## src/rtl/mux_pkg.sv

```systemverilog
// rtl/mux_pkg.sv - shared mode constants and selector width helper for mux_nto1_reg
package mux_pkg;

    localparam logic MODE_EXT = 1'b0;
    localparam logic MODE_RR  = 1'b1;

    // Width of a channel index for n channels (n >= 2, so never below 1)
    function automatic int sel_width(input int n);
        return (n <= 2) ? 1 : $clog2(n);
    endfunction

endpackage

```

## src/rtl/rr_arbiter.sv

```systemverilog
// rtl/rr_arbiter.sv - round-robin grant index starting the scan at ptr
module rr_arbiter
    import mux_pkg::*;
#(
    parameter  int NUM_IN = 2,
    localparam int SEL_W  = sel_width(NUM_IN)
) (
    input  logic [SEL_W-1:0]  ptr,
    input  logic [NUM_IN-1:0] valid,
    output logic [SEL_W-1:0]  grant,
    output logic              grant_valid
);

    localparam logic [SEL_W:0] NUM_IN_X = (SEL_W+1)'(NUM_IN);

    // Rotate so that bit k corresponds to channel (ptr + k) mod NUM_IN
    logic [NUM_IN-1:0] rot;
    assign rot = NUM_IN'({valid, valid} >> ptr);

    logic [SEL_W:0] sum;

    // Pick the lowest rotated offset that is valid; descending loop lets the lowest win
    always_comb begin
        grant       = '0;
        grant_valid = 1'b0;
        sum         = '0;
        for (int k = NUM_IN - 1; k >= 0; k--) begin
            if (rot[k]) begin
                sum = {1'b0, ptr} + (SEL_W+1)'(k);
                if (sum >= NUM_IN_X) begin
                    sum = sum - NUM_IN_X;
                end
                grant       = sum[SEL_W-1:0];
                grant_valid = 1'b1;
            end
        end
    end

endmodule

```

## src/rtl/mux_nto1_reg.sv

```systemverilog
// rtl/mux_nto1_reg.sv - N:1 valid/ready mux with registered output; MUX_RR_EN adds round-robin mode
module mux_nto1_reg
    import mux_pkg::*;
#(
    parameter  int WIDTH  = 4,
    parameter  int NUM_IN = 2,
    localparam int SEL_W  = sel_width(NUM_IN)
) (
    input  logic                    clk,
    input  logic                    reset,
    input  logic                    mode,
    input  logic [SEL_W-1:0]        selector,
    input  logic [NUM_IN*WIDTH-1:0] data_in,
    input  logic [NUM_IN-1:0]       valid_in,
    output logic [NUM_IN-1:0]       ready_in,
    output logic [WIDTH-1:0]        data_out,
    output logic                    valid_out,
    output logic [SEL_W-1:0]        grant_out,
    input  logic                    ready_out
);

    localparam logic [SEL_W:0] NUM_IN_X = (SEL_W+1)'(NUM_IN);

    logic [WIDTH-1:0] ch [NUM_IN];

    for (genvar i = 0; i < NUM_IN; i++) begin : g_unpack
        assign ch[i] = data_in[i*WIDTH +: WIDTH];
    end

    logic             load;
    logic             xfer;
    logic [SEL_W-1:0] grant;
    logic             grant_valid;
    logic             ext_grant_valid;

    assign load            = !valid_out || ready_out;
    assign ext_grant_valid = ({1'b0, selector} < NUM_IN_X);

`ifdef MUX_RR_EN
    logic [SEL_W-1:0] ptr;
    logic [SEL_W-1:0] rr_grant;
    logic             rr_grant_valid;
    logic [SEL_W:0]   ptr_inc;

    rr_arbiter #(
        .NUM_IN      (NUM_IN)
    ) u_rr_arbiter (
        .ptr         (ptr),
        .valid       (valid_in),
        .grant       (rr_grant),
        .grant_valid (rr_grant_valid)
    );

    // Mode picks the grant source on the same cycle it changes
    always_comb begin
        if (mode == MODE_RR) begin
            grant       = rr_grant;
            grant_valid = rr_grant_valid;
        end else begin
            grant       = selector;
            grant_valid = ext_grant_valid;
        end
    end

    assign ptr_inc = {1'b0, grant} + (SEL_W+1)'(1);

    // Pointer moves past the served channel only on round-robin transfers
    always_ff @(posedge clk) begin
        if (reset) begin
            ptr <= '0;
        end else if (xfer && (mode == MODE_RR)) begin
            ptr <= (ptr_inc == NUM_IN_X) ? '0 : ptr_inc[SEL_W-1:0];
        end
    end
`else
    logic unused_mode;
    assign unused_mode = mode;
    assign grant       = selector;
    assign grant_valid = ext_grant_valid;
`endif

    assign xfer = !reset && load && grant_valid && valid_in[grant];

    // At most one channel is accepted, and only when the output stage can take it
    always_comb begin
        ready_in = '0;
        if (xfer) begin
            ready_in[grant] = 1'b1;
        end
    end

    // Output stage: load the granted word, zero on idle, hold under backpressure
    always_ff @(posedge clk) begin
        if (reset) begin
            data_out  <= '0;
            valid_out <= 1'b0;
            grant_out <= '0;
        end else if (load) begin
            if (xfer) begin
                data_out  <= ch[grant];
                valid_out <= 1'b1;
                grant_out <= grant;
            end else begin
                data_out  <= '0;
                valid_out <= 1'b0;
            end
        end
    end

endmodule

```

## config.mk

```make
export PLATFORM = ihp-sg13g2
export DESIGN_NAME = mux_nto1_reg
export DESIGN_NICKNAME = d
export VERILOG_FILES = /design/src/rtl/mux_pkg.sv /design/src/rtl/rr_arbiter.sv /design/src/rtl/mux_nto1_reg.sv
export SDC_FILE = /design/constraint.sdc
export NUM_CORES = 1
export LEC_CHECK = 0
export BUFFER_PORTS_ARGS = -buffer_cell sg13g2_buf_4
export CORE_AREA = 18 18 81 84
export CTS_BUF_LIST = sg13g2_buf_16
export DETAILED_ROUTE_END_ITERATION = 10
export DIE_AREA = 0 0 99 102
export PLACE_DENSITY_LB_ADDON = 0.25
export SYNTH_ARGS = -nofsm -noshare
export SYNTH_HDL_FRONTEND = slang
export SYNTH_SLANG_ARGS = --single-unit
```

## constraint.sdc

```tcl
create_clock -name clk -period 0.8 [get_ports clk]
set_input_delay 0 -clock clk [delete_from_list [all_inputs] [get_ports clk]]
set_output_delay 0 -clock clk [all_outputs]
set_load 0.005 [all_outputs]
```

==> results.cfg, run 1 <==
[synth]
yosysMostFrequentCell = a21oi_1
synth_comb_area_leader = compound AO/OA/AOI/OAI gates
synth_compound_area_frac = 0.235
synth_seq_cells = 6
ys_top_cells_by_count = a21oi_1, dfrbpq_1, o21ai_1
ys_seq_area_frac = 0.508
synth_area_per_cell_um2 = 16.1
syn_inst = 36
synth_ff_type = dfrbpq_1
netlist_top_cells_area = dfrbpq_1, a21oi_1, o21ai_1, nand4_1, nor2b_2
synthMuxAreaShare = 0
synthDistinctLibCells = 12
yosys_warnings = 1
syn_area_um2 = 579
synth_xor_area_frac = 0
yosysTopAreaCell = dfrbpq_1
synth-simple-area-share = 0.232
synth_top_cell_area_share = 0.508

[place]
dp_hpwl_um = 1420
place_congestion = 0.499
portBuffers = 21

[critical_path]
critical_path.startpoint = valid_out
worstSetupPathType = flop to primary output
arrival_ns = 0.70
rr_startpoint = valid_out
endpoint_kind = primary output
r2r_slack_ns = 0.14
critPathRequiredTime_ns = 0.80
r2r_cells = 3
path_max_fanout = 6
start_kind = flop
r2r-end = data_out[0]

[cts]
cts_made_buffers = 3
h-tree-depth = 1
cts_setup_buffers = 0
clock_sink_count = 6
cts_resized = 0
cts_tree = done
ctsHoldBuffers = 0
path_clk_slew_ns = 0.02
clock_path_buffers = 2
insertion_delay_ns = 0.12
ctsRootBufferMaster = buf_16

[route]
drtPass1Iterations = 2
wl_metal2_um = 902
via_per_inst = 5.18
vias = 342
wl_metal4_um = 14
route.metal3.wl_um = 847
drt-total-wl_um = 1760
wire_per_inst_um = 26.7
drt_iter0_drc = 31
ant_nets = 0
drc_errors = 0

[floorplanning]
dieWidth_um = 99
die_h_um = 102
die_area_mm2 = 0.0101
ios = 23
n_tap_cell = 0
core_region_area_mm2 = 0.00401
start_util = 0.144
rows = 17

[pwr]
ir_drop_uv = 6350
power_leakage_uw = 0.192
power.density_mw_per_mm2 = 1150

[min_path]
hp-class = primary input to flop
hold_depth = 2
holdPathEnd = valid_out
worstHoldStart = reset

[timing]
fin_crit_sh = 0.871
drv_fanout = 0
rsz0062_at_grt = no
max_freq_mhz = 1430
hold_viol_final = 0
clock_skew_ns = 0.000310
tns_ns = 0
setup_viol = 0
period_minus_slack_ns = 0.697
worst_slew_pin_slew_ns = 0.133
drv_slew = 0
relSlewSlack = 0.947

[cells_and_area]
syn_to_final_growth_pct = 83.7
drive_gt1_frac = 0.424
utilization = 0.265
num-nets-final = 83
diodes = 0

[grt]
overflow = 0
track_usage = 0.0276
grt_pass1_vias = 368
grt_max_degree = 9
grt_pass1_wl_um = 2710
antenna_found_initial = 0

[run]
maxCapViolCount = 0

[outcome]
status = finished, final reports clean
cell families after synthesis:
| logic type | Yosys count |
|---|---|
| compound gates | 15 |
| simple gates | 13 |
| other cells | 1 |
| flops | 6 |
| buf+inv | 1 |
power by group:
part	total, µW	internal (µW)	switching (µW)
registers	437	429	7.71
clock network	670	544	126
logic	113	67.8	45.0
total	1220	1040	179
per-stage QoR:
step           std cells  area (µm²)  hold slack, ns  setup slack, ns  total power (µW)
3_3_place_gp          63         927           0.138            0.145               553
6_report              66        1060          0.0145            0.103              1220
5_1_grt               66        1060          0.0125           0.0544              1260
3_5_place_dp          63         927           0.137            0.130               554
4_1_cts               66        1060          0.0104           0.0874              1230
2_1_floorplan         41         615          0.0288            0.224               474
cell usage in the layout (no fill, tap or decap):
cell type  netlist  final
inv_2            1      1
tiehi            1      6
nor2_1           1      1
nor3_1           2      2
and2_1           2      2
o21ai_1          5      5
nand4_1          4      4
buf_16           0      3
nand2b_2         1      1
dfrbpq_1         6      6
nand2_1          1      1
nor2b_2          2      2
buf_4            0     21
buf_1            0      1
a21oi_1         10     10
flip-flops by register name, indices dropped and copies added (netlist names):
signal     cells
data_out       4
grant_out      1
valid_out      1
critical path, cell delays in order, from the launching register on:
cell      delay (ns)
dfrbpq_1        0.20
nand2b_2        0.12
and2_1          0.11
and2_1          0.08
buf_4           0.07
layout make-up:
class | count | area [µm²]
timing repair buffer | 22 | 312
clock buffer | 3 | 136
tie | 6 | 43.5
fill | 284 | 2950
multi-input combinational | 28 | 270
inverter | 1 | 7.26
sequential | 6 | 294
worst max-delay path by stage:
stage	to	slack, ns	cells past startpoint
after floorplan	valid_out	0.22	3
after global placement	data_out[0]	0.15	3
after detailed placement	data_out[0]	0.13	3
after CTS	ready_in[0]	0.09	4
after global routing	ready_in[0]	0.05	4
final	ready_in[0]	0.10	4
routing by layer:
layer / vias to the layer above / share of wire / global-route usage
Metal1: 193 / - / -
Metal2: 143 / 0.51 / 0.0616
Metal3: 6 / 0.48 / 0.0498
Metal4: 0 / 0.0079 / 0
Metal5: - / 0 / 0
Power figures use the tool's default switching activity.
==> inputs of run 2 (changes only) <==
--- a/config.mk
+++ b/config.mk
@@ -6,6 +6,8 @@
 export NUM_CORES = 1
 export LEC_CHECK = 0
 export BUFFER_PORTS_ARGS = -buffer_cell sg13g2_buf_4
+export CELL_PAD_IN_SITES_DETAIL_PLACEMENT = 2
+export CELL_PAD_IN_SITES_GLOBAL_PLACEMENT = 2
 export CORE_AREA = 18 18 81 84
 export CTS_BUF_LIST = sg13g2_buf_16
 export DETAILED_ROUTE_END_ITERATION = 10
==> results.cfg, run 2 (same netlist as run 1, synthesis figures left out) <==
[outcome]
status = finished, final reports clean

[cells_and_area]
fill_cells = 296
regArea_um2 = 294
reg_top3 = data_out: 4 flops, grant_out: 1 flops, valid_out: 1 flops
multiInputGateArea_um2 = 270
final_common_cell = buf_4
largest_reg_flops = 4
utilization = 0.265
num-nets-final = 83
layout_common_cells = buf_4, a21oi_1, dfrbpq_1, tiehi, o21ai_1
drive_gt1_frac = 0.424
diodes = 0
top_register = data_out
syn_to_final_growth_pct = 83.7
fin_cells = 66

[route]
vias = 346
drc_errors = 0
ant_nets = 0
wire_per_inst_um = 27.0
drt-total-wl_um = 1780
drtPass1Iterations = 2
via_per_inst = 5.24
drt_iter0_drc = 15

[timing]
max_freq_mhz = 1460
tns_ns = 0
drv_slew = 0
rsz0062_at_grt = no
clock_skew_ns = 0.0000522
worst_slew_pin_slew_ns = 0.142
fin_crit_sh = 0.856
relSlewSlack = 0.943
holdWs_ns = 0.0177
setup_viol = 0
hold_viol_final = 0
period_minus_slack_ns = 0.685
drv_fanout = 0

[critical_path]
r2r_cells = 3
endpoint_kind = primary output
worst_path_max_delay_cell = dfrbpq_1
r2r_slack_ns = 0.16
worstSetupPathType = flop to primary output
rr_startpoint = valid_out
critPathRequiredTime_ns = 0.80
path_max_fanout = 6
start_kind = flop
critPathMaxStageDelay_ns = 0.19
cp_cell_sequence = nand2b_2, and2_1, and2_1, buf_4
crit_top_cell = and2_1
arrival_ns = 0.68
r2r-end = grant_out

[place]
dp_hpwl_um = 1470
dp.cells = 63
portBuffers = 21
place_congestion = 0.484

[cts]
cts_setup_buffers = 0
h-tree-depth = 1
cts_tree = done
path_clk_slew_ns = 0.02
clock_path_buffers = 2
ctsHoldBuffers = 0
cts_made_buffers = 3
ctsRootBufferMaster = buf_16
insertion_delay_ns = 0.12
cts_resized = 0
clock_sink_count = 6

[pwr]
power_leakage_uw = 0.190
ir_drop_uv = 1770
power.density_mw_per_mm2 = 1140

[floorplanning]
die_area_mm2 = 0.0101
core_region_area_mm2 = 0.00401
rows = 17
n_tap_cell = 0
die_h_um = 102
start_util = 0.144
ios = 23
dieWidth_um = 99

[grt]
antenna_found_initial = 0
grt_pass1_wl_um = 2860
overflow = 0
grt_max_degree = 9
grt_pass1_vias = 409
track_usage = 0.0277

[min_path]
hold_depth = 2
hp-class = primary input to flop
worstHoldStart = reset
holdPathEnd = valid_out

[run]
maxCapViolCount = 0
## run 2: cell counts in the layout (fill, tap and decap cells not counted)
No cell type changed its count.
## run 2: worst max-delay path by stage
stage,startpoint,endpoint,slack (ns)
after floorplan,valid_out,valid_out,0.22
after global placement,valid_out,valid_out,0.14
after detailed placement,valid_out,grant_out,0.15
after CTS,valid_out,ready_in[0],0.09
after global routing,valid_out,ready_in[0],0.05
final,valid_out,ready_in[0],0.12
## run 2: cell type report
class | instances | area share
Timing Repair Buffer | 22 | 0.294
Sequential cell | 6 | 0.276
Multi-Input combinational cell | 28 | 0.254
Clock buffer | 3 | 0.128
Tie cell | 6 | 0.0410
Inverter | 1 | 0.00683
## run 2: report_power, final
part | internal, µW | switching (µW)
sequential | 429 | 7.62
combinational | 67.8 | 44.4
clock | 544 | 123
## run 2: metrics by stage
step / power (µW) / area, µm² / worst slack (ns)
global placement: 554 / 927 / 0.141
global route: 1260 / 1060 / 0.0503
finish: 1220 / 1060 / 0.115
floorplan: 474 / 615 / 0.224
CTS: 1230 / 1060 / 0.0945
detailed placement: 555 / 927 / 0.150
## run 2: layer usage
metal   part of all wire  track usage  wire length [µm]
Metal4                 0            0                 0
Metal3              0.48       0.0487               864
Metal5                 0            0                 0
Metal2              0.52       0.0635               919
## run 2: critical path, delay by kind of cell (launching register included)
family	cells	cell delay, ns
simple gates	3	0.31
flops	1	0.19
buf+inv	1	0.07
==> inputs of run 3 (changes only) <==
--- a/config.mk
+++ b/config.mk
@@ -5,13 +5,13 @@
 export SDC_FILE = /design/constraint.sdc
 export NUM_CORES = 1
 export LEC_CHECK = 0
-export BUFFER_PORTS_ARGS = -buffer_cell sg13g2_buf_4
 export CELL_PAD_IN_SITES_DETAIL_PLACEMENT = 2
 export CELL_PAD_IN_SITES_GLOBAL_PLACEMENT = 2
 export CORE_AREA = 18 18 81 84
 export CTS_BUF_LIST = sg13g2_buf_16
 export DETAILED_ROUTE_END_ITERATION = 10
 export DIE_AREA = 0 0 99 102
+export DONT_BUFFER_PORTS = 1
 export PLACE_DENSITY_LB_ADDON = 0.25
 export SYNTH_ARGS = -nofsm -noshare
 export SYNTH_HDL_FRONTEND = slang
==> constraint.sdc (replaced) <==
create_clock -name clk -period 0.8 [get_ports clk]
set_input_delay 0.08 -clock clk [delete_from_list [all_inputs] [get_ports clk]]
set_output_delay 0.08 -clock clk [all_outputs]
set_load 0.005 [all_outputs]
==> results.cfg, run 3 (same netlist as run 1, synthesis figures left out) <==
[cts]
clock_sink_count = 6
cts_tree = done
h-tree-depth = 1
cts_made_buffers = 3
path_clk_slew_ns = 0.02
clock_path_buffers = 2
cts_setup_buffers = 0
cts_resized = 0
ctsHoldBuffers = 0
ctsRootBufferMaster = buf_16
insertion_delay_ns = 0.12

[place]
dp.cells = 42
pre_cts_ws_ns = 0.111
dp_hpwl_um = 1420
portBuffers = 0
place_congestion = 0.476

[timing]
period_minus_slack_ns = 0.687
drv_slew = 0
worst_slew_pin_slew_ns = 0.148
max_freq_mhz = 1460
worst_slack_ns = 0.113
clock_skew_ns = 0.000557
fin_crit_sh = 0.859
drv_fanout = 0
relSlewSlack = 0.941
tns_ns = 0
hold_viol_final = 0
setup_viol = 0
rsz0062_at_grt = no

[critical_path]
arrival_ns = 0.61
r2r_cells = 3
worstSetupPathType = flop to primary output
endpoint_kind = primary output
path_max_fanout = 6
critPathRequiredTime_ns = 0.72
start_kind = flop

[cells_and_area]
largest_reg_flops = 4
diodes = 0
final_common_cell = a21oi_1
syn_to_final_growth_pct = 33.5
multiInputGateArea_um2 = 270
reg_top3 = data_out: 4 flops, grant_out: 1 flops, valid_out: 1 flops
num-nets-final = 63
utilization = 0.193
regArea_um2 = 294
fin_cells = 46
top_register = data_out
drive_gt1_frac = 0.174
layout_common_cells = a21oi_1, dfrbpq_1, tiehi
fill_cells = 302

[pwr]
power.density_mw_per_mm2 = 1500
power_leakage_uw = 0.203
ir_drop_uv = 11800
power.total_uw = 1160

[run]
maxCapViolCount = 0

[route]
drt_iter0_drc = 15
wl_metal2_um = 922
dr.max_layer_used = Metal3
drtPass1Iterations = 2
via_per_inst = 5.98
wire_per_inst_um = 37.1
drc_errors = 0
route.metal3.wl_um = 784
vias = 275
wl_metal4_um = 0
drt-total-wl_um = 1710
ant_nets = 0

[floorplanning]
dieWidth_um = 99
n_tap_cell = 0
die_h_um = 102
die_area_mm2 = 0.0101
start_util = 0.144
rows = 17
core_region_area_mm2 = 0.00401
ios = 23

[grt]
grt_max_degree = 8
grt_pass1_wl_um = 2500
track_usage = 0.0258
antenna_found_initial = 0
overflow = 0
grt_pass1_vias = 311

[outcome]
status = finished, final reports clean

[min_path]
hp-class = primary input to flop
hold_depth = 1
## run 3: per-layer routing
metal   vias up  GRT usage
Metal1      153          -
Metal2      122     0.0606
Metal3        0     0.0438
Metal4        0          0
Metal5        -          0
## run 3: power breakdown
group / internal (µW) / total [µW] / switching (µW)
logic: 21.0 / 48.1 / 27.2
clock network: 544 / 676 / 132
registers: 429 / 439 / 9.51
## run 3: worst paths after layout
check / from / endpoint / slack (ns)
min: reset / valid_out / 0.02
max: valid_out / ready_in[1] / 0.11
max reg2reg: valid_out / data_out[1] / 0.13
min reg2reg: grant_out / grant_out / 0.32
## run 3: layout make-up
class                           instances  share of cell area
Multi-Input combinational cell         28               0.350
Timing Repair Buffer                    2              0.0282
Inverter                                1             0.00939
Clock buffer                            3               0.176
Tie cell                                6              0.0563
Sequential cell                         6               0.380
## run 3: metrics by stage
step                instance area (µm²)  hold slack [ns]
global placement                    622            0.139
global route                        773           0.0148
finish                              773           0.0158
floorplan                           615            0.133
detailed placement                  622            0.139
CTS                                 758           0.0115
## run 3: worst max-delay path, stage by stage, from the launching register on
cell	delay [ns]
dfrbpq_1	0.21
nor2b_2	0.19
nor3_1	0.09
